This run uses the IHP SG13G2 PDK with a modified .lib file. The gates' delay, capacitance and power values were changed, so the results differ from those of the original IHP SG13G2. The other PDK files (.lef, .gds, wire RC) are unchanged.

--- src/rtl/inv_dir_unit.sv ---
// inv_dir_unit: per-lane fixed-point reciprocal for ray setup.
//   Computes inv_out[i] = 1.0 / dir_in[i] (Q_BITS fraction bits, two's complement) for LANES
//   lanes in lockstep. It uses a restoring divider that produces one quotient bit per cycle.
//   Zero lanes and out-of-range results saturate.
// Ports:
//   clk        clock, all logic on posedge
//   reset      synchronous active-low reset
//   in_valid   dir_in valid            in_ready   unit idle, can accept a vector
//   dir_in     lane i at [i*WIDTH +: WIDTH]
//   out_valid  result valid            out_ready  downstream accepts result
//   inv_out    reciprocals, same packing as dir_in
//   zero_mask  bit i set when lane i input was zero (result forced to MAX)
//   busy       state is not idle
module inv_dir_unit #(
   parameter int unsigned WIDTH  = 16,
   parameter int unsigned Q_BITS = 12,
   parameter int unsigned LANES  = 3
) (
   input  logic                     clk,
   input  logic                     reset,
   input  logic                     in_valid,
   output logic                     in_ready,
   input  logic [LANES*WIDTH-1:0]   dir_in,
   output logic                     out_valid,
   input  logic                     out_ready,
   output logic [LANES*WIDTH-1:0]   inv_out,
   output logic [LANES-1:0]         zero_mask,
   output logic                     busy
);

   localparam int unsigned ITER = 2 * Q_BITS + 1;  // quotient bits of 2^(2*Q_BITS) / m
   localparam int unsigned CW   = $clog2(ITER);
   localparam int unsigned MW   = WIDTH + 1;       // magnitude width, holds |MIN|
   localparam int unsigned RW   = WIDTH + 2;       // partial remainder, up to 2*m

   localparam logic [WIDTH-1:0] MAX     = {1'b0, {(WIDTH-1){1'b1}}};
   localparam logic [WIDTH-1:0] MIN     = {1'b1, {(WIDTH-1){1'b0}}};
   localparam logic [ITER-1:0]  POS_LIM = {{(ITER-WIDTH){1'b0}}, MAX};
   localparam logic [ITER-1:0]  NEG_LIM = {{(ITER-WIDTH){1'b0}}, MIN};  // 2^(WIDTH-1)
   localparam logic [CW-1:0]    LAST    = CW'(ITER - 1);

   typedef enum logic [1:0] {StIdle, StDivide, StDone} state_e;

   state_e                   state_q, state_d;
   logic [CW-1:0]            cnt_q, cnt_d;
   logic [MW-1:0]            mag_q [LANES];
   logic [MW-1:0]            mag_d [LANES];
   logic [RW-1:0]            rem_q [LANES];
   logic [RW-1:0]            rem_d [LANES];
   logic [ITER-1:0]          quo_q [LANES];
   logic [ITER-1:0]          quo_d [LANES];
   logic [LANES-1:0]         neg_q, neg_d;
   logic [LANES-1:0]         zero_q, zero_d;
   logic [LANES*WIDTH-1:0]   inv_out_q, inv_out_d;
   logic [LANES-1:0]         zero_mask_q, zero_mask_d;
   logic                     out_valid_q, out_valid_d;

   // One restoring step per lane, plus the saturated result of that step.
   logic [RW-1:0]            rem_sh   [LANES];
   logic [RW-1:0]            step_rem [LANES];
   logic [ITER-1:0]          step_quo [LANES];
   logic [LANES*WIDTH-1:0]   res_all;

   // Input lane decode for the accept cycle.
   logic [MW-1:0]            in_mag  [LANES];
   logic [LANES-1:0]         in_neg;
   logic [LANES-1:0]         in_zero;

   always_comb begin
      res_all = '0;
      for (int unsigned i = 0; i < LANES; i++) begin
         // Dividend is 2^(2*Q_BITS): its only set bit enters on the first step.
         rem_sh[i] = {rem_q[i][RW-2:0], (cnt_q == '0)};
         if (rem_sh[i] >= {1'b0, mag_q[i]}) begin
            step_rem[i] = rem_sh[i] - {1'b0, mag_q[i]};
            step_quo[i] = {quo_q[i][ITER-2:0], 1'b1};
         end else begin
            step_rem[i] = rem_sh[i];
            step_quo[i] = {quo_q[i][ITER-2:0], 1'b0};
         end

         if (zero_q[i]) begin
            res_all[i*WIDTH +: WIDTH] = MAX;
         end else if (!neg_q[i]) begin
            res_all[i*WIDTH +: WIDTH] = (step_quo[i] > POS_LIM) ? MAX : step_quo[i][WIDTH-1:0];
         end else begin
            res_all[i*WIDTH +: WIDTH] = (step_quo[i] > NEG_LIM) ? MIN : -step_quo[i][WIDTH-1:0];
         end

         in_neg[i]  = dir_in[i*WIDTH + WIDTH - 1];
         in_zero[i] = (dir_in[i*WIDTH +: WIDTH] == '0);
         // Sign-extend before negating so MIN maps to +2^(WIDTH-1).
         in_mag[i]  = in_neg[i] ? -{dir_in[i*WIDTH + WIDTH - 1], dir_in[i*WIDTH +: WIDTH]}
                                :  {1'b0, dir_in[i*WIDTH +: WIDTH]};
      end
   end

   always_comb begin
      state_d     = state_q;
      cnt_d       = cnt_q;
      mag_d       = mag_q;
      rem_d       = rem_q;
      quo_d       = quo_q;
      neg_d       = neg_q;
      zero_d      = zero_q;
      inv_out_d   = inv_out_q;
      zero_mask_d = zero_mask_q;
      out_valid_d = out_valid_q;

      unique case (state_q)
         StIdle: begin
            if (in_valid) begin
               cnt_d  = '0;
               neg_d  = in_neg;
               zero_d = in_zero;
               for (int unsigned i = 0; i < LANES; i++) begin
                  mag_d[i] = in_mag[i];
                  rem_d[i] = '0;
                  quo_d[i] = '0;
               end
               if (&in_zero) begin
                  state_d     = StDone;
                  inv_out_d   = {LANES{MAX}};
                  zero_mask_d = in_zero;
                  out_valid_d = 1'b1;
               end else begin
                  state_d = StDivide;
               end
            end
         end

         StDivide: begin
            for (int unsigned i = 0; i < LANES; i++) begin
               if (!zero_q[i]) begin  // zero lanes keep their divider quiet
                  rem_d[i] = step_rem[i];
                  quo_d[i] = step_quo[i];
               end
            end
            if (cnt_q == LAST) begin
               cnt_d       = '0;
               state_d     = StDone;
               inv_out_d   = res_all;
               zero_mask_d = zero_q;
               out_valid_d = 1'b1;
            end else begin
               cnt_d = cnt_q + 1'b1;
            end
         end

         StDone: begin
            if (out_ready) begin
               state_d     = StIdle;
               out_valid_d = 1'b0;
            end
         end

         default: state_d = StIdle;
      endcase
   end

   always_ff @(posedge clk) begin
      if (!reset) begin
         state_q     <= StIdle;
         cnt_q       <= '0;
         neg_q       <= '0;
         zero_q      <= '0;
         inv_out_q   <= '0;
         zero_mask_q <= '0;
         out_valid_q <= 1'b0;
         for (int unsigned i = 0; i < LANES; i++) begin
            mag_q[i] <= '0;
            rem_q[i] <= '0;
            quo_q[i] <= '0;
         end
      end else begin
         state_q     <= state_d;
         cnt_q       <= cnt_d;
         neg_q       <= neg_d;
         zero_q      <= zero_d;
         inv_out_q   <= inv_out_d;
         zero_mask_q <= zero_mask_d;
         out_valid_q <= out_valid_d;
         for (int unsigned i = 0; i < LANES; i++) begin
            mag_q[i] <= mag_d[i];
            rem_q[i] <= rem_d[i];
            quo_q[i] <= quo_d[i];
         end
      end
   end

   assign in_ready  = (state_q == StIdle);
   assign busy      = (state_q != StIdle);
   assign out_valid = out_valid_q;
   assign inv_out   = inv_out_q;
   assign zero_mask = zero_mask_q;

endmodule

--- config.mk ---
export PLATFORM = ihp-sg13g2
export DESIGN_NAME = inv_dir_unit
export DESIGN_NICKNAME = d
export VERILOG_FILES = /design/src/rtl/inv_dir_unit.sv
export SDC_FILE = /design/constraint.sdc
export NUM_CORES = 1
export LEC_CHECK = 0
export BUFFER_PORTS_ARGS = -buffer_cell sg13g2_buf_2
export CORE_MARGIN = 20
export CORE_UTILIZATION = 62
export CTS_BUF_LIST = sg13g2_buf_4
export DETAILED_ROUTE_END_ITERATION = 6
export LIB_FILES = /design/modified/sg13g2_stdcell_typ_1p20V_25C.lib
export PLACE_DENSITY_LB_ADDON = 0.25
export REMOVE_ABC_BUFFERS = 1
export SLEW_MARGIN = 10
export SYNTH_ARGS = -nofsm -noshare
export SYNTH_HDL_FRONTEND = slang
export SYNTH_SLANG_ARGS = --single-unit
--- constraint.sdc ---
create_clock -name clk -period 1.3 [get_ports clk]
set_clock_uncertainty 0.05 [all_clocks]
set_input_delay 0.065 -clock clk [delete_from_list [all_inputs] [get_ports clk]]
set_output_delay 0.065 -clock clk [all_outputs]
set_load 0.01 [all_outputs]
--- ihp-sg13g2_excerpts/config.mk ---
# Some lines of ihp-sg13g2/config.mk
# The design's config.mk overrides what is set with ?=.
export DONT_USE_CELLS += \
sg13g2_lgcp_1 \
sg13g2_sighold \
sg13g2_slgcp_1 \
sg13g2_dfrbp_2
export IO_PLACER_V ?= Metal2
export IO_PLACER_H ?= Metal3
export CORE_MARGIN ?= 17.5
export PLACE_DENSITY ?= 0.65
export MIN_ROUTING_LAYER    ?= Metal2
export MAX_ROUTING_LAYER    ?= Metal5
--- ihp-sg13g2_excerpts/tech.lef ---
# Some lines of ihp-sg13g2/lef/sg13g2_tech.lef
LAYER Metal2
  TYPE ROUTING ;
  DIRECTION VERTICAL ;
  PITCH 0.48 ;
  WIDTH 0.20 ;
END Metal2
LAYER Metal3
  TYPE ROUTING ;
  DIRECTION HORIZONTAL ;
  PITCH 0.42 ;
  WIDTH 0.20 ;
END Metal3
LAYER Metal4
  TYPE ROUTING ;
  DIRECTION VERTICAL ;
  PITCH 0.48 ;
  WIDTH 0.20 ;
END Metal4
LAYER Metal5
  TYPE ROUTING ;
  DIRECTION HORIZONTAL ;
  PITCH 0.42 ;
  WIDTH 0.20 ;
END Metal5
# Some lines of ihp-sg13g2/lef/sg13g2_stdcell.lef
SITE CoreSite
  CLASS CORE ;
  SIZE 0.48 BY 3.78 ;
END CoreSite
--- ihp-sg13g2_excerpts/setRC.tcl ---
# Some lines of ihp-sg13g2/setRC.tcl
# kohm/um and pF/um, for estimates until the routed wires are extracted.
set_layer_rc -layer Metal2 -resistance 2.53519E-03 -capacitance 1.69121E-04
set_layer_rc -layer Metal3 -resistance 1.54329E-03 -capacitance 1.82832E-04
set_layer_rc -layer Metal4 -resistance 6.31424E-04 -capacitance 1.66454E-04
set_layer_rc -layer Metal5 -resistance 6.84051E-04 -capacitance 8.57431E-05
set_wire_rc -signal -resistance 2.07259E-03 -capacitance 1.73072E-04
set_wire_rc -clock -resistance 2.48603E-03 -capacitance 1.44812E-04
--- ihp-sg13g2_excerpts/modified/cells.lib ---
/* modified .lib (not the original values) */
/* An excerpt, not the whole library; the values are the modified ones that the flow read. It holds,
   for a selection of cell families, the type with the most total area after synthesis (run 1). Some
   cells of the worst setup path after synthesis (run 1) are included. Delay tables are given for
   some arcs of that path, cut to the rows and columns near its slews and loads. Where several
   tables fit an arc's edges, the slowest sets its delay; tables that set no delay on this path are
   left out. The other tables are samples, cut to their first index points. Other cells, attributes
   and tables are omitted. */
/* /design/modified/sg13g2_stdcell_typ_1p20V_25C.lib (modified) */
library (sg13g2_stdcell_typ_1p20V_25C) {
  delay_model : table_lookup;
  capacitive_load_unit (1,pf);
  leakage_power_unit : "1pW";
  time_unit : "1ns";
  voltage_unit : "1V";
  nom_voltage : 1.2;
  power_lut_template (POWER_7x7ds1) {
    variable_1 : input_transition_time;
    variable_2 : total_output_net_capacitance;
  }
  lu_table_template (TIMING_DELAY_7x7ds1) {
    variable_1 : input_net_transition;
    variable_2 : total_output_net_capacitance;
  }
  power_lut_template (passive_POWER_7x1ds1) {
    variable_1 : input_transition_time;
  }
  cell (sg13g2_a21oi_1) {
    area : 9.072;
    cell_leakage_power : 281.613;
    pin (Y) {
      direction : "output";
      function : "!((A1*A2)+B1)";
    }
    pin (A1) {
      direction : "input";
      capacitance : 0.00358656;
    }
    pin (A2) {
      direction : "input";
      capacitance : 0.00362889;
    }
    pin (B1) {
      direction : "input";
      capacitance : 0.00342517;
    }
  }
  cell (sg13g2_a221oi_1) {
    area : 14.5152;
    pin (Y) {
      direction : "output";
      function : "!((A1*A2)+(B1*B2)+C1)";
      timing () {
        related_pin : "B2";
        timing_sense : negative_unate;
        timing_type : combinational;
        when : "(A1 * !A2 * B1 * !C1)";
        cell_fall (TIMING_DELAY_7x7ds1) {
          index_1 ("0.0186, 0.0966");
          index_2 ("0.001, 0.0234");
          values ( \
            "0.02644, 0.0766152", \
            "0.0424036, 0.0965236" \
          );
        }
      }
    }
    pin (A1) {
      direction : "input";
      capacitance : 0.00353019;
    }
    pin (A2) {
      direction : "input";
      capacitance : 0.00357294;
    }
    pin (B1) {
      direction : "input";
      capacitance : 0.00348019;
    }
    pin (B2) {
      direction : "input";
      capacitance : 0.0035945;
    }
    pin (C1) {
      direction : "input";
      capacitance : 0.00339852;
    }
  }
  cell (sg13g2_and2_1) {
    area : 9.072;
    cell_leakage_power : 206.415;
    pin (X) {
      direction : "output";
      function : "(A*B)";
    }
    pin (A) {
      direction : "input";
      capacitance : 0.00223745;
    }
    pin (B) {
      direction : "input";
      capacitance : 0.00223179;
    }
  }
  cell (sg13g2_and4_1) {
    area : 14.5152;
    pin (X) {
      direction : "output";
      function : "(A*B*C*D)";
      timing () {
        related_pin : "D";
        timing_sense : positive_unate;
        timing_type : combinational;
        cell_rise (TIMING_DELAY_7x7ds1) {
          index_1 ("0.0186, 0.0966");
          index_2 ("0.001, 0.0234, 0.039");
          values ( \
            "0.0907849, 0.144635, 0.174227", \
            "0.108952, 0.163051, 0.192561" \
          );
        }
      }
    }
    pin (A) {
      direction : "input";
      capacitance : 0.0020854;
    }
    pin (B) {
      direction : "input";
      capacitance : 0.0021963;
    }
    pin (C) {
      direction : "input";
      capacitance : 0.00219225;
    }
    pin (D) {
      direction : "input";
      capacitance : 0.00219925;
    }
  }
  cell (sg13g2_buf_1) {
    area : 7.2576;
    cell_leakage_power : 305.578;
    pin (X) {
      direction : "output";
      function : "A";
      internal_power () {
        related_pin : "A";
        rise_power (POWER_7x7ds1) {
          index_1 ("0.0186, 0.0966, 0.174");
          index_2 ("0.001, 0.0234, 0.039");
          values ( \
            "0.00680016, 0.00728806, 0.00727553", \
            "0.00647723, 0.00687714, 0.00696853", \
            "0.00652244, 0.00681581, 0.00682607" \
          );
        }
      }
    }
    pin (A) {
      direction : "input";
      capacitance : 0.00196915;
    }
  }
  cell (sg13g2_buf_4) {
    area : 14.5152;
    pin (X) {
      direction : "output";
      function : "A";
      timing () {
        related_pin : "A";
        timing_sense : positive_unate;
        timing_type : combinational;
        cell_rise (TIMING_DELAY_7x7ds1) {
          index_1 ("0.0186, 0.0966");
          index_2 ("0.001, 0.0936");
          values ( \
            "0.0538557, 0.111319", \
            "0.0855471, 0.143909" \
          );
        }
      }
    }
    pin (A) {
      direction : "input";
      capacitance : 0.00322087;
    }
  }
  cell (sg13g2_dfrbpq_1) {
    area : 48.9888;
    cell_leakage_power : 872.982;
    pin (Q) {
      direction : "output";
      function : "IQ";
      timing () {
        related_pin : "CLK";
        timing_sense : non_unate;
        timing_type : rising_edge;
        cell_fall (TIMING_DELAY_7x7ds1) {
          index_1 ("0.0186, 0.0966");
          index_2 ("0.001, 0.0234");
          values ( \
            "0.0987424, 0.133836", \
            "0.122812, 0.157986" \
          );
        }
      }
    }
    pin (CLK) {
      direction : "input";
      capacitance : 0.00307434;
      internal_power () {
        rise_power (passive_POWER_7x1ds1) {
          index_1 ("0.0186, 0.0966, 0.174");
          values ( \
            "0.0148027, 0.0142851, 0.0143204" \
          );
        }
      }
    }
    pin (D) {
      direction : "input";
      capacitance : 0.00157578;
    }
    pin (RESET_B) {
      direction : "input";
      capacitance : 0.00564619;
    }
    ff (IQ,IQN) {
      clear : "RESET_B'";
      clocked_on : "CLK";
      next_state : "D";
    }
  }
  cell (sg13g2_inv_1) {
    area : 5.4432;
    cell_leakage_power : 144.907;
    pin (Y) {
      direction : "output";
      function : "!(A)";
      timing () {
        related_pin : "A";
        timing_sense : negative_unate;
        timing_type : combinational;
        cell_rise (TIMING_DELAY_7x7ds1) {
          index_1 ("0.0186, 0.0966, 0.174");
          index_2 ("0.001, 0.0234");
          values ( \
            "0.0108993, 0.0449954", \
            "0.0211117, 0.0675109", \
            "0.0262134, 0.0853459" \
          );
        }
      }
    }
    pin (A) {
      direction : "input";
      capacitance : 0.00338359;
    }
  }
  cell (sg13g2_mux2_1) {
    area : 18.144;
    cell_leakage_power : 507.458;
    pin (X) {
      direction : "output";
      function : "(!S*A0)+(S*A1)";
      timing () {
        related_pin : "A0";
        timing_sense : positive_unate;
        timing_type : combinational;
        cell_fall (TIMING_DELAY_7x7ds1) {
          index_1 ("0.0186, 0.0966");
          index_2 ("0.001, 0.0234, 0.039");
          values ( \
            "0.0660861, 0.116699, 0.142183", \
            "0.0875724, 0.138927, 0.164538" \
          );
        }
      }
    }
    pin (A0) {
      direction : "input";
      capacitance : 0.00350349;
    }
    pin (A1) {
      direction : "input";
      capacitance : 0.00363461;
    }
    pin (S) {
      direction : "input";
      capacitance : 0.00636339;
    }
  }
  cell (sg13g2_nand2_1) {
    area : 7.2576;
    cell_leakage_power : 108.057;
    pin (Y) {
      direction : "output";
      function : "!(A*B)";
    }
    pin (A) {
      direction : "input";
      capacitance : 0.00268391;
    }
    pin (B) {
      direction : "input";
      capacitance : 0.00276965;
    }
  }
  cell (sg13g2_nand4_1) {
    area : 10.8864;
    pin (Y) {
      direction : "output";
      function : "!(A*B*C*D)";
      timing () {
        related_pin : "C";
        timing_sense : negative_unate;
        timing_type : combinational;
        cell_rise (TIMING_DELAY_7x7ds1) {
          index_1 ("0.0186, 0.0966");
          index_2 ("0.001, 0.0234, 0.039");
          values ( \
            "0.0170425, 0.0499155, 0.07214", \
            "0.0329919, 0.0722119, 0.094887" \
          );
        }
      }
    }
    pin (A) {
      direction : "input";
      capacitance : 0.00267006;
    }
    pin (B) {
      direction : "input";
      capacitance : 0.00279962;
    }
    pin (C) {
      direction : "input";
      capacitance : 0.00281704;
    }
    pin (D) {
      direction : "input";
      capacitance : 0.00278939;
    }
  }
  cell (sg13g2_nor2_1) {
    area : 7.2576;
    cell_leakage_power : 144.287;
    pin (Y) {
      direction : "output";
      function : "!(A+B)";
      internal_power () {
        related_pin : "B";
        rise_power (POWER_7x7ds1) {
          index_1 ("0.0186, 0.0966, 0.174");
          index_2 ("0.001, 0.0234");
          values ( \
            "0.00188939, 0.00224278", \
            "0.00181883, 0.00202853", \
            "0.00194916, 0.00200982" \
          );
        }
      }
    }
    pin (A) {
      direction : "input";
      capacitance : 0.00270621;
    }
    pin (B) {
      direction : "input";
      capacitance : 0.00259796;
    }
  }
  cell (sg13g2_nor3_2) {
    area : 16.3296;
    pin (Y) {
      direction : "output";
      function : "!(A+B+C)";
      timing () {
        related_pin : "A";
        timing_sense : negative_unate;
        timing_type : combinational;
        cell_rise (TIMING_DELAY_7x7ds1) {
          index_1 ("0.0186, 0.0966");
          index_2 ("0.001, 0.0468");
          values ( \
            "0.0397976, 0.156472", \
            "0.0540875, 0.172066" \
          );
        }
      }
    }
    pin (A) {
      direction : "input";
      capacitance : 0.00512612;
    }
    pin (B) {
      direction : "input";
      capacitance : 0.0051191;
    }
    pin (C) {
      direction : "input";
      capacitance : 0.00495895;
    }
  }
  cell (sg13g2_o21ai_1) {
    area : 9.072;
    cell_leakage_power : 238.083;
    pin (Y) {
      direction : "output";
      function : "!((A1+A2)*B1)";
      timing () {
        related_pin : "A1";
        timing_sense : negative_unate;
        timing_type : combinational;
        cell_rise (TIMING_DELAY_7x7ds1) {
          index_1 ("0.0186, 0.0966, 0.174");
          index_2 ("0.001, 0.0234, 0.039");
          values ( \
            "0.0561469, 0.187847, 0.278027", \
            "0.0800926, 0.215067, 0.305484", \
            "0.0956626, 0.238363, 0.329111" \
          );
        }
      }
    }
    pin (A1) {
      direction : "input";
      capacitance : 0.00313554;
    }
    pin (A2) {
      direction : "input";
      capacitance : 0.00310676;
    }
    pin (B1) {
      direction : "input";
      capacitance : 0.00298496;
    }
  }
  cell (sg13g2_or3_1) {
    area : 12.7008;
    cell_leakage_power : 320.657;
    pin (X) {
      direction : "output";
      function : "(A+B+C)";
    }
    pin (A) {
      direction : "input";
      capacitance : 0.00236075;
    }
    pin (B) {
      direction : "input";
      capacitance : 0.00230014;
    }
    pin (C) {
      direction : "input";
      capacitance : 0.0021868;
    }
  }
  cell (sg13g2_or4_1) {
    area : 14.5152;
    pin (X) {
      direction : "output";
      function : "(A+B+C+D)";
      timing () {
        related_pin : "D";
        timing_sense : positive_unate;
        timing_type : combinational;
        cell_fall (TIMING_DELAY_7x7ds1) {
          index_1 ("0.0186, 0.0966, 0.174");
          index_2 ("0.001, 0.0234");
          values ( \
            "0.0900589, 0.145561", \
            "0.106609, 0.162337", \
            "0.121951, 0.177935" \
          );
        }
      }
    }
    pin (A) {
      direction : "input";
      capacitance : 0.00235494;
    }
    pin (B) {
      direction : "input";
      capacitance : 0.00227241;
    }
    pin (C) {
      direction : "input";
      capacitance : 0.00224259;
    }
    pin (D) {
      direction : "input";
      capacitance : 0.00216788;
    }
  }
  cell (sg13g2_tiehi) {
    area : 7.2576;
    cell_leakage_power : 149.811;
    pin (L_HI) {
      direction : "output";
      function : "1";
    }
  }
  cell (sg13g2_xnor2_1) {
    area : 14.5152;
    cell_leakage_power : 299.941;
    pin (Y) {
      direction : "output";
      function : "!(A^B)";
      timing () {
        related_pin : "A";
        timing_sense : non_unate;
        timing_type : combinational;
        cell_rise (TIMING_DELAY_7x7ds1) {
          index_1 ("0.0186, 0.0966");
          index_2 ("0.001, 0.0234");
          values ( \
            "0.0348135, 0.119306", \
            "0.0524402, 0.139893" \
          );
        }
      }
    }
    pin (A) {
      direction : "input";
      capacitance : 0.00466609;
    }
    pin (B) {
      direction : "input";
      capacitance : 0.0042233;
    }
  }
}
# results with the modified .lib
# Word level (Yosys, flattened, before mapping)
# Cells that the tools add are included.
# Widths: inputs -> output; s select.
# classes
addsub	10
n_lt_le_gt_ge	9
eq_ne	10
muxes	52
reduce_logical	17
# ops
operator	n
$mux 16	12
$pmux 74 s2	1
$mux 48	3
$pmux 53 s2	1
$pmux 48 s2	1
$mux 17	5
$gt 25x15->1 const B	3
$gt 25x16->1 const B	3
$mux 74	1
$mux 18	4
$ge 18x17->1	3
$mux 53	1
$neg 17->17	3
$mux 25	2
$logic_not 16->1	3
$neg 16->16	3
$sub 18x17->18	2
$mux 24	1
$sub 17x17->17	1
$reduce_and 3->1	5
$ne 2x2->1 const B	6
$mux 5	2
$pmux 5 s2	1
$mux 3	3
17 further kinds	28
# word_totals
ff_bits	239
out_inout_bits	54

# Logic depth before layout (Yosys ltp)
# Gate-level depths: netlist (run 1).
# logic_depth
ltp_word	9
depth_mapped	17

# Least setup slack after synthesis (run 1)
# OpenSTA, ideal clock, no wires.
# synth_path
path_type	reg-to-reg
start	reg cnt_q[0]
end	reg rem_q[15] in the netlist's numbering
arrival_ns	1.054
required_time_ns	1.178
setup_slack_ns	0.124
path_stages_with_launch	18
n_path_buf	7
synth_period_minus_slack_ns	1.176
path_cell_list	dfrbpq_1 > buf_8 > nor3_2 > buf_8 > a221oi_1 > or2_1 > buf_8 > nand4_1 > and4_1 > buf_4 > a221oi_1 > buf_4 > and2_1 > buf_1 > buf_8 > or4_1 > mux2_1 > nand2_1
# synth_between
elab_chain_cells	5
elab_cells_between_ends	6
cone_classes	add/sub (1); order compare (1); mux (3); reduce/logical (1)
# synth_rtl
element	line	source
start, declared	45	logic [CW-1:0] cnt_q, cnt_d;
start signal, assigned	177	cnt_q <= cnt_d;
$logic_not 5->1 (*)	73	rem_sh[i] = {rem_q[i][RW-2:0], (cnt_q == '0)};
$sub 18x17->18 or $ge 18x17->1 (tied branches)	75, 74	
$mux 18 (*)	74	if (rem_sh[i] >= {1'b0, mag_q[i]}) begin
$mux 18 (*)	134	if (!zero_q[i]) begin
$pmux 53 s2 (*)	110	unique case (state_q)
end signal, assigned by index	185	rem_q[i] <= rem_d[i];
end, declared	48	logic [RW-1:0] rem_q [LANES];
# Every way passes the cells marked *; elsewhere a longest branch is shown, timed or not. The select of a mux whose other input is x is not followed.
# A chain may end at the register's enable or synchronous reset.

# Final worst setup path (run 1)
# layout_path
start	in dir_in[32]
end	reg inv_out_q[27], in the netlist inv_out[27]
# layout_between
elab_chain_cells	4
# layout_rtl
element	line	source
start, declared	23	input logic [LANES*WIDTH-1:0] dir_in,
$logic_not 16->1	91	in_zero[i] = (dir_in[i*WIDTH +: WIDTH] == '0);
$reduce_and 3->1	121	if (&in_zero) begin
$ne 2x1->1 (no line)	-	
$reduce_and 4->1 (no line)	-	
end signal, assigned	180	inv_out_q <= inv_out_d;
end, declared	54	logic [LANES*WIDTH-1:0] inv_out_q, inv_out_d;
# Every way passes these cells.

# Cells and area after synthesis (run 1), for the excerpt's cell types
# synth_cell_usage
cell_type	n	area_um2
dfrbpq_1	236	11561.4
nor2_1	309	2242.6
buf_1	241	1749.1
o21ai_1	170	1542.2
a21oi_1	148	1342.7
xnor2_1	85	1233.8
nand2_1	165	1197.5
a221oi_1	49	711.2
buf_4	31	450.0
inv_1	75	408.2
nand4_1	33	359.3
or3_1	18	228.6
or4_1	12	174.2
and2_1	18	163.3
and4_1	11	159.7
mux2_1	4	72.6
nor3_2	1	16.3
tiehi	1	7.3
types not in the excerpt (19)	548	5775.7
total	2155	29395.5

# Cell delays on the worst setup path before layout (run 1)
# OpenSTA, ideal clock, no wires.
# synth_path_start
path_type	reg-to-reg
launch_clock_arrival_ns	0.0000
# synth_path_arcs
cell_type	pins	edges	input_slew_ns	output_load_pF	arc_delay_ns
dfrbpq_1	CLK -> Q	rise -> fall	0.0000	0.0073	0.1029
buf_8	A -> X	fall -> fall	0.0209	0.0219	0.0543
nor3_2	A -> Y	fall -> rise	0.0182	0.0076	0.0565
buf_8	A -> X	rise -> rise	0.0475	0.0253	0.0604
a221oi_1	B1 -> Y	rise -> fall	0.0208	0.0041	0.0318
or2_1	B -> X	fall -> fall	0.0378	0.0073	0.0718
buf_8	A -> X	fall -> fall	0.0260	0.0237	0.0567
nand4_1	C -> Y	fall -> rise	0.0188	0.0022	0.0189
and4_1	D -> X	rise -> rise	0.0191	0.0034	0.0966
buf_4	A -> X	rise -> rise	0.0263	0.0175	0.0673
a221oi_1	B2 -> Y	rise -> fall	0.0267	0.0031	0.0328
buf_4	A -> X	fall -> fall	0.0394	0.0228	0.0666
and2_1	B -> X	fall -> fall	0.0250	0.0019	0.0434
buf_1	A -> X	fall -> fall	0.0120	0.0094	0.0536
buf_8	A -> X	fall -> fall	0.0294	0.0266	0.0587
or4_1	D -> X	fall -> fall	0.0197	0.0034	0.0964
mux2_1	A0 -> X	fall -> fall	0.0279	0.0026	0.0724
nand2_1	A -> Y	fall -> rise	0.0235	0.0016	0.0131
# synth_path_end
arrival_ns	1.0540
required_time_ns	1.1776
setup_slack_ns	0.1236

# results with the modified .lib
==> reports/metrics.yaml, run 1 <==
global_routing:
  antenna_found_initial: 0
  grt-ovfl-total: 0
  track_usage_pct: 11.5
  grt_pass1_wl_um: 93900
  grt_pass1_vias: 15000
  grt_max_degree: 9
drt:
  vias: 15600
  highest_layer: "Metal5"
  vias_per_cell: 6.14
  wl_metal3_um: 23300
  drtIter0Drc: 1253
  post_drt_wl_per_cell_um: 23.1
  ant_nets: 0
  metal2_length_um: 31700
  first_pass_iters: 5
  drc: 0
  wirelength_um: 58600
  routed-wl-metal4_um: 3560
floorplanning:
  start_util_pct: 63.9
  ios: 106
  num_rows: 56
  tap_cells: 0
  die_y_um: 258
  core_um2: 46000
  die_w_um: 258
  die_area_um2: 66400
synth:
  yosysMostFrequentCell: "nor2_1"
  synth_xor_area_share_pct: 5.38
  muxShareOfSynthArea_pct: 0.247
  yosysTopAreaCellShare_pct: 39.3
  ys_top_cells_by_count: "nor2_1 (309), buf_1 (241), dfrbpq_1 (236)"
  synth-compound-area-share_pct: 16.5
  synth_cell_types: 37
  synth-warning-count: 1
  synth_seq_cells: 236
  ys.flop_type: "dfrbpq_1"
  avgSynthCellArea_um2: 13.6
  synth_top_area_cell: "dfrbpq_1"
  synthSimpleGateAreaFrac_pct: 27.2
  yosysSeqAreaShare_pct: 39.3
  synth_comb_area_leader: "simple AND/OR/NAND/NOR gates"
  synth_area_leaders: "dfrbpq_1 (39%), nor2_1 (7.6%), buf_1 (6.0%), o21ai_1 (5.2%), a21oi_1 (4.6%)"
  syn_inst: 2155
  synth_area_um2: 29400
placement:
  numPortBuffers: 105
  gp_congestion: 0.513
  dp_hpwl_um: 43700
  dpl.cell_count: 2349
  preCtsSetupSlack_ps: 15.8
cts:
  cts_tree: "built"
  numCtsBuffers: 60
  cts.path.max_buffers: 3
  clock_sinks: 236
  cts-root-buf: "buf_4"
  clk_pin_slew_worst_paths_ps: 30
  htree_levels: 3
  clkLatencyLatePin_ps: 280
final_layout:
  nNetsFinal: 2561
  diodes: 0
  final_layout_size_suffix_gt1_share_pct: 9.48
  fillers: 2193
  syn2layout_area_growth_pct: 13.3
  final_cells: 2541
  fin_util_pct: 72.4
job:
  maxCapViolCount: 0
sta:
  fin_crit_ps: 1250
  worstMarginPinSlew_ps: 254
  slew_headroom_pct: 89.9
  final_max_slew_viol_count: 0
  drv_fanout: 0
  setup_viol: 0
  layout_setup_ws_ps: 52.1
  finalCritPeriodShare_pct: 96.0
  hold_viol: 0
  fmax_mhz: 801
worst_setup_path:
  worstPathMaxFanout: 7
  worstSetupEndpointType: "register"
  start_kind: "input port"
  arrival_ps: 1400
  critPathKind: "input port to register"
  crit_required_ps: 1460
pwr:
  power.density_nw_per_um2: 728
  ir_drop_uv: 16100
  power.leakage_nw: 2280
run_status:
  outcome: "finished clean"
hold_path:
  hp-class: "register to register"
final timing paths:
kind | from | to | slack (ps) | cells past startpoint
worst min register to register | inv_out[47] | inv_out[47] | 130 | 2
worst max register to register | mag_q[38] | rem_q[49] | 70 | 11
worst max-delay path | dir_in[32] | inv_out[27] | 50 | 12
worst min-delay path | inv_out[47] | inv_out[47] | 130 | 2
final cells by class:
type,instances,area (um2),share of cell area [%]
Multi-Input combinational cell,1515,14500,43.6
Sequential cell,236,11600,34.7
Timing Repair Buffer,385,3790,11.4
Tie cell,236,1710,5.14
Clock buffer,87,1260,3.79
Inverter,75,408,1.23
Clock inverter,7,50.8,0.153
cell families after synthesis:
group / count (synthesis)
buf+inv: 403
compound gates: 477
flops: 236
other cells: 1
simple gates: 925
mux: 4
xor+xnor: 109
sequential cells by signal (all words and copies together) (netlist names):
register and count:
cnt_q 5, inv_out 48, mag_q 48, neg_q 3
out_valid 1, quo_q 72, rem_q 51, state_q 2
zero_mask 3, zero_q 3
stage by stage:
step	area [um2]	total power [W]	hold WS [ps]	setup TNS, ps
2_1_floorplan	28200	0.0175	61.9	-1340
3_3_place_gp	30500	0.0189	119	0
3_5_place_dp	30500	0.0190	123	0
4_1_cts	33200	0.0241	129	0
5_1_grt	33300	0.0251	133	-25.9
6_report	33300	0.0242	126	0
layer usage:
| metal | GRT usage, % | vias to the layer above |
|---|---|---|
| Metal5 | 0 | - |
| Metal4 | 0.427 | 11 |
| Metal3 | 16.3 | 657 |
| Metal2 | 30.8 | 7040 |
| Metal1 | - | 7901 |
power by group:
part | internal (W) | switching (W)
Clock | 0.00293 | 0.00202
Sequential | 0.0139 | 0.000289
Combinational | 0.00236 | 0.00274
cells in the final DEF, fill, tap and decap left out, drive strengths merged, types with 33 or more instances in the layout:
cell type / n
nor3: 100
buf: 387
a21oi: 153
nor2: 311
a221oi: 49
tiehi: 236
dfrbpq: 236
a22oi: 85
nand4: 33
inv: 82
dlygate4sd3: 84
o21ai: 170
nand2b: 72
nand3: 61
xnor2: 85
nor2b: 53
nand2: 165
worst max-delay path, stage by stage:
cell,delay (ps)
dlygate4sd3_1,270
buf_2,70
or4_1,160
nor4_2,80
nand4_1,50
buf_2,70
or4_1,180
a21oi_2,90
buf_2,110
buf_1,120
o21ai_1,80
a21oi_1,50
what timing repair did:
item	CTS	global route
hold endpoints to repair	63	0
endpoints found under the setup margin	0	40
hold buffers	85	0
setup buffers	0	13
resized for setup	0	7
Power figures use the tool's default switching activity.
==> run 2, diff against run 1 <==
--- a/config.mk
+++ b/config.mk
@@ -12,6 +12,7 @@
 export DETAILED_ROUTE_END_ITERATION = 6
 export LIB_FILES = /design/modified/sg13g2_stdcell_typ_1p20V_25C.lib
 export PLACE_DENSITY_LB_ADDON = 0.25
+export RECOVER_POWER = 25
 export REMOVE_ABC_BUFFERS = 1
 export SLEW_MARGIN = 10
 export SYNTH_ARGS = -nofsm -noshare
# results with the modified .lib
==> run 2 against run 1 <==
Against the previous run:
- fmax fell by 1.0%
- non-clock buffer count stayed put
- final area fell by 0.29%
- final cell count unchanged
- count of clock-buffer cells in the layout stayed put
- critical path type unchanged
- highest routed layer unchanged
- die area did not move
- sequential share of layout area grew 0.10 points
- setup slack got worse by 13 ps
- critical path depth stayed put
- register-to-register slack is essentially flat
- hold slack lost 0.54 ps
- total power decreased by 0.16%
==> reports/metrics.yaml, run 2 (synthesis gave the netlist of run 1 again) <==
run_status:
  outcome: "finished clean"
worst_setup_path:
  path_delay_family: "buffers and inverters"
  worstRegToRegCells: 11
  max_stage_delay_ps: 270
  worstSetupEndpointType: "register"
  start_kind: "input port"
  critPathSlowestCell: "dlygate4sd3_1"
  critPathLaunch: "dir_in[32]"
  cpMostUsedCell: "buf_2"
  worstPathMaxFanout: 7
  arrival_ps: 1410
  crit_buf_inv: 5
  rr_startpoint: "cnt_q[3]"
  crit_required_ps: 1450
  cp.depth: 12
  critPathKind: "input port to register"
  crit_chain: "dlygate4sd3_1, buf_2, or4_1, nor4_2, nand4_1, buf_2, or4_1, a21oi_2, buf_2, buf_1, o21ai_1, a21oi_1"
placement:
  numPortBuffers: 105
  dp_hpwl_um: 43700
  dpl-instance-area_um2: 30500
  gp_congestion: 0.513
sta:
  fin_crit_ps: 1260
  final_max_slew_viol_count: 0
  worstMarginPinSlew_ps: 266
  fmax_mhz: 793
  drv_fanout: 0
  slew_headroom_pct: 89.4
  setup_viol: 0
  tns_ps: 0
  hold_viol: 0
  finalCritPeriodShare_pct: 97.0
global_routing:
  antenna_found_initial: 0
  grt_max_degree: 9
  grt_pass1_wl_um: 93900
  track_usage_pct: 11.5
  grt_pass1_vias: 15000
  grt-ovfl-total: 0
drt:
  first_pass_iters: 5
  vias_per_cell: 6.12
  drc: 0
  post_drt_wl_per_cell_um: 23.0
  vias: 15500
  metal2_length_um: 31800
  wirelength_um: 58600
  ant_nets: 0
  routed-wl-metal4_um: 3410
  wl_metal3_um: 23300
  drtIter0Drc: 1170
final_layout:
  stdcell_area_um2: 33200
  final_cell_mix: "nor2_1 (308), tiehi (236), dfrbpq_1 (235)"
  final_common_cell: "nor2_1"
  top_register: "quo_q"
  final_layout_size_suffix_gt1_share_pct: 7.40
  diodes: 0
  top_regs: "quo_q (72), rem_q (51)"
  syn2layout_area_growth_pct: 13.0
  nNetsFinal: 2561
  largest_register_ffs: 72
  fin_util_pct: 72.1
pwr:
  p_int_w: 0.0192
  switchingPower_w: 0.00504
  switching_share_pct: 20.8
  seqPwrFrac_pct: 58.7
  ir_drop_uv: 16000
  power.density_nw_per_um2: 729
  power.leakage_nw: 2270
  p_comb_share_pct: 20.9
  power.clock.fraction_pct: 20.4
cts:
  htree_levels: 3
  clkLatencyLatePin_ps: 280
  numCtsBuffers: 60
  cts.path.max_buffers: 3
  clock_sinks: 236
  cts-root-buf: "buf_4"
  clk_pin_slew_worst_paths_ps: 30
  cts_tree: "built"
floorplanning:
  num_rows: 56
  tap_cells: 0
  die_area_um2: 66400
  core_um2: 46000
  die_y_um: 258
  die_w_um: 258
  ios: 106
  start_util_pct: 63.9
job:
  maxCapViolCount: 0
hold_path:
  hold_start: "inv_out[47]"
  hp-class: "register to register"
  min_path_cells: 2
## run 2: cell count changes in the layout (fill, tap and decap cells not counted)
cell   delta
buf_2    -53
buf_1    +53
## run 2: metal layers
layer	track usage [%]	share of wire (%)
Metal5	0	0.061
Metal3	16.3	40
Metal2	30.8	54
Metal4	0.427	5.8
## run 2: layout make-up
cell class,count,area (um2)
sequential,236,11600
clock buffer,87,1260
inverter,75,408
clock inverter,7,50.8
timing repair buffer,385,3700
multi-input combinational,1515,14500
fill,2225,12800
tie,236,1710
## run 2: power groups by stage
stage	combinational, W	clock (W)	sequential, W
after global routing	0.00556	0.00530	0.0142
final	0.00506	0.00494	0.0142
after CTS	0.00495	0.00495	0.0142
after detailed placement	0.00469	0	0.0143
after floorplan	0.00325	0	0.0143
after global placement	0.00457	0	0.0143
## run 2: per-stage QoR
| stage | setup slack [ps] | instances | total power, W | hold WS (ps) |
|---|---|---|---|---|
| floorplan | -70.7 | 2062 | 0.0175 | 61.9 |
| global placement | 67.9 | 2349 | 0.0189 | 119 |
| detailed placement | 15.8 | 2349 | 0.0190 | 123 |
| CTS | 11.5 | 2528 | 0.0241 | 129 |
| global route | -13.6 | 2541 | 0.0251 | 133 |
| finish | 38.9 | 2541 | 0.0242 | 125 |
## run 2: tightest hold or removal path, stage by stage, from the launching register on
cell,delay [ps]
dfrbpq_1,110
nand2_1,20
a21oi_1,30
## run 2: what timing repair did
action	CTS	global route
hold buffers	85	0
hold endpoints to repair	63	0
setup endpoints to repair	0	40
setup buffers	0	13
resized for setup	0	7
## run 2: path summary, 6_finish.rpt
path | endpoint | slack (ps)
setup / recovery | inv_out[27] | 40
hold / removal | inv_out[47] | 130
setup reg to reg | rem_q[43] | 70
hold reg to reg | inv_out[47] | 130
==> run 3, diff against run 2 <==
--- a/config.mk
+++ b/config.mk
@@ -5,6 +5,7 @@
 export SDC_FILE = /design/constraint.sdc
 export NUM_CORES = 1
 export LEC_CHECK = 0
+export ABC_AREA = 1
 export BUFFER_PORTS_ARGS = -buffer_cell sg13g2_buf_2
 export CORE_MARGIN = 20
 export CORE_UTILIZATION = 62
# results with the modified .lib
==> run 3 against run 2 <==
Against the previous run:
- the flow now finishes with violations (negative setup slack)
- synthesized area down 5.5%
- global-route usage down 0.45 points
- die area down 4.6%
- non-clock buffer count up 163
- critical path type is now register to register
==> reports/metrics.yaml, run 3 <==
run_status:
  outcome: "complete, but fails checks"
  violations: "negative setup slack"
synth:
  syn_inst: 1961
  ys_top_cells_by_count: "nand2_1 (358), a21oi_1 (317), dfrbpq_1 (236)"
  synth_area_um2: 27800
  yosysTopAreaCellShare_pct: 41.6
  avgSynthCellArea_um2: 14.2
  yosysSeqAreaShare_pct: 41.6
  synth_area_leaders: "dfrbpq_1 (42%), a21oi_1 (10%), nand2_1 (9.4%), o21ai_1 (5.0%), buf_8 (4.8%)"
  synth_cell_types: 35
  yosysMostFrequentCell: "nand2_1"
  synth-warning-count: 1
  synth_top_area_cell: "dfrbpq_1"
  ys.flop_type: "dfrbpq_1"
  synth_seq_cells: 236
sta:
  drv_fanout: 0
  hold_viol: 0
  hold-worst-slack_ps: 24.5
  worstMarginPinSlew_ps: 213
  slew_headroom_pct: 91.5
  fin_crit_ps: 1390
  layout_setup_ws_ps: -89.4
  rsz0062_at_grt: "true"
  setup_viol: 45
  tns_ps: -2930
  final_max_slew_viol_count: 0
  fmax_mhz: 720
  finalCritPeriodShare_pct: 107
drt:
  routed-wl-metal4_um: 1790
  drc: 0
  ant_nets: 0
  metal2_length_um: 29100
  drtIter0Drc: 756
  vias_per_cell: 5.43
  wirelength_um: 53100
  first_pass_iters: 5
  wl_metal3_um: 22200
  vias: 14300
  post_drt_wl_per_cell_um: 20.1
floorplanning:
  die_area_um2: 63400
  tap_cells: 0
  ios: 106
  num_rows: 55
  die_y_um: 252
  start_util_pct: 63.3
  die_w_um: 252
  core_um2: 43900
cts:
  numCtsBuffers: 58
  cts_tree: "built"
  clk_pin_slew_worst_paths_ps: 30
  clock_sinks: 236
  htree_levels: 3
  clkLatencyLatePin_ps: 280
  cts-root-buf: "buf_4"
  cts.path.max_buffers: 3
worst_setup_path:
  r2r-end: "inv_out[33]"
  reg2reg_slack_ps: -90
  start_kind: "register"
  crit_required_ps: 1440
  max_stage_delay_ps: 140
  critPathKind: "register to register"
  worstRegToRegCells: 33
  rr_startpoint: "cnt_q[2]"
  worstSetupEndpointType: "register"
  worstPathMaxFanout: 5
  cpMostUsedCell: "nand2_2"
  critPathSlowestCell: "dfrbpq_2"
  arrival_ps: 1530
pwr:
  ir_drop_uv: 37000
  power.density_nw_per_um2: 1080
  power.leakage_nw: 2010
global_routing:
  grt_pass1_vias: 14200
  grt-ovfl-total: 0
  antenna_found_initial: 0
  grt_max_degree: 9
  grt_pass1_wl_um: 86500
  track_usage_pct: 11.0
final_layout:
  largest_register_ffs: 72
  final_common_cell: "buf_1"
  regArea_um2: 11600
  diodes: 0
  multi_input_area_um2: 12500
  final_layout_size_suffix_gt1_share_pct: 12.4
  top_register: "quo_q"
  top_regs: "quo_q (72), rem_q (51)"
  fillers: 1980
  nNetsFinal: 2654
  final_cell_mix: "buf_1 (350), nand2_1 (340), a21oi_1 (312)"
  syn2layout_area_growth_pct: 19.9
hold_path:
  min_to: "mag_q[40]"
  min_path_cells: 8
  hold_start: "dir_in[4]"
  hp-class: "input port to register"
placement:
  gp_congestion: 0.516
  dp_hpwl_um: 38200
  numPortBuffers: 105
job:
  maxCapViolCount: 0
-- run 3: cell types whose count changed after synthesis, sizes merged, moves of 32 or more --
cell / before / now
a21oi: 153 / 328
nor2: 311 / 131
a22oi: 85 / 9
nor3: 100 / 23
inv: 75 / 168
nand2: 165 / 405
buf: 328 / 202
a221oi: 49 / 2
nor2b: 53 / 21
-- run 3: how the worst max path moves through the flow --
| stage | from | endpoint | slack (ps) |
|---|---|---|---|
| 5_1_grt | cnt_q[2] | inv_out[26] | -220 |
| 3_5_place_dp | dir_in[0] | inv_out[26] | -150 |
| 6_report | cnt_q[2] | inv_out[33] | -90 |
| 4_1_cts | cnt_q[2] | inv_out[37] | -40 |
| 2_1_floorplan | state_q[1] | rem_q[31] | -510 |
| 3_3_place_gp | dir_in[0] | inv_out[26] | -120 |
-- run 3: worst max-delay path: cells and delay by family, from the launching register on --
family,cells,cell delay [ps]
AOI/OAI and AO/OA,1,40
buffers and inverters,2,70
DFF,1,140
and+or+nand+nor,30,1010
-- run 3: layout make-up --
| cell class | instances | area share [%] |
|---|---|---|
| inverter | 168 | 2.80 |
| multi-input combinational | 1354 | 37.4 |
| timing repair buffer | 548 | 15.8 |
| clock buffer | 86 | 3.75 |
| tie | 236 | 5.14 |
| clock inverter | 15 | 0.327 |
| sequential | 236 | 34.7 |
-- run 3: logic make-up after synthesis --
kind of cell	synth area share [%]
flops	41.6
buf+inv	14.0
other cells	0.0261
simple gates	22.2
xor+xnor	5.59
compound gates	16.6
-- run 3: metrics by stage --
step	worst slack, ps	total power (W)	util (%)	cells	cell area, um2
2_1_floorplan	-505	0.0237	-	1994	26500
3_3_place_gp	-123	0.0273	67.3	2373	29600
3_5_place_dp	-150	0.0277	67.3	2373	29600
4_1_cts	-43.3	0.0340	75.2	2638	33000
5_1_grt	-219	0.0377	75.9	2643	33300
6_report	-89.4	0.0358	75.9	2643	33300
-- run 3: layer usage --
metal   share of wire [%]  track usage (%)
Metal5                  0                0
Metal4                3.4            0.111
Metal3                 42             16.7
Metal2                 55             28.6
-- run 3: repair_timing --
action	CTS	global route
setup buffers	78	24
endpoints found under the setup margin	46	90
gates resized for setup	23	60
hold buffers	86	0
hold endpoints to repair	62	0
pin swaps	10	29
-- run 3: report_power, final --
group	internal (W)	switching, W
logic	0.00826	0.00740
clock network	0.00292	0.00202
registers	0.0148	0.000473
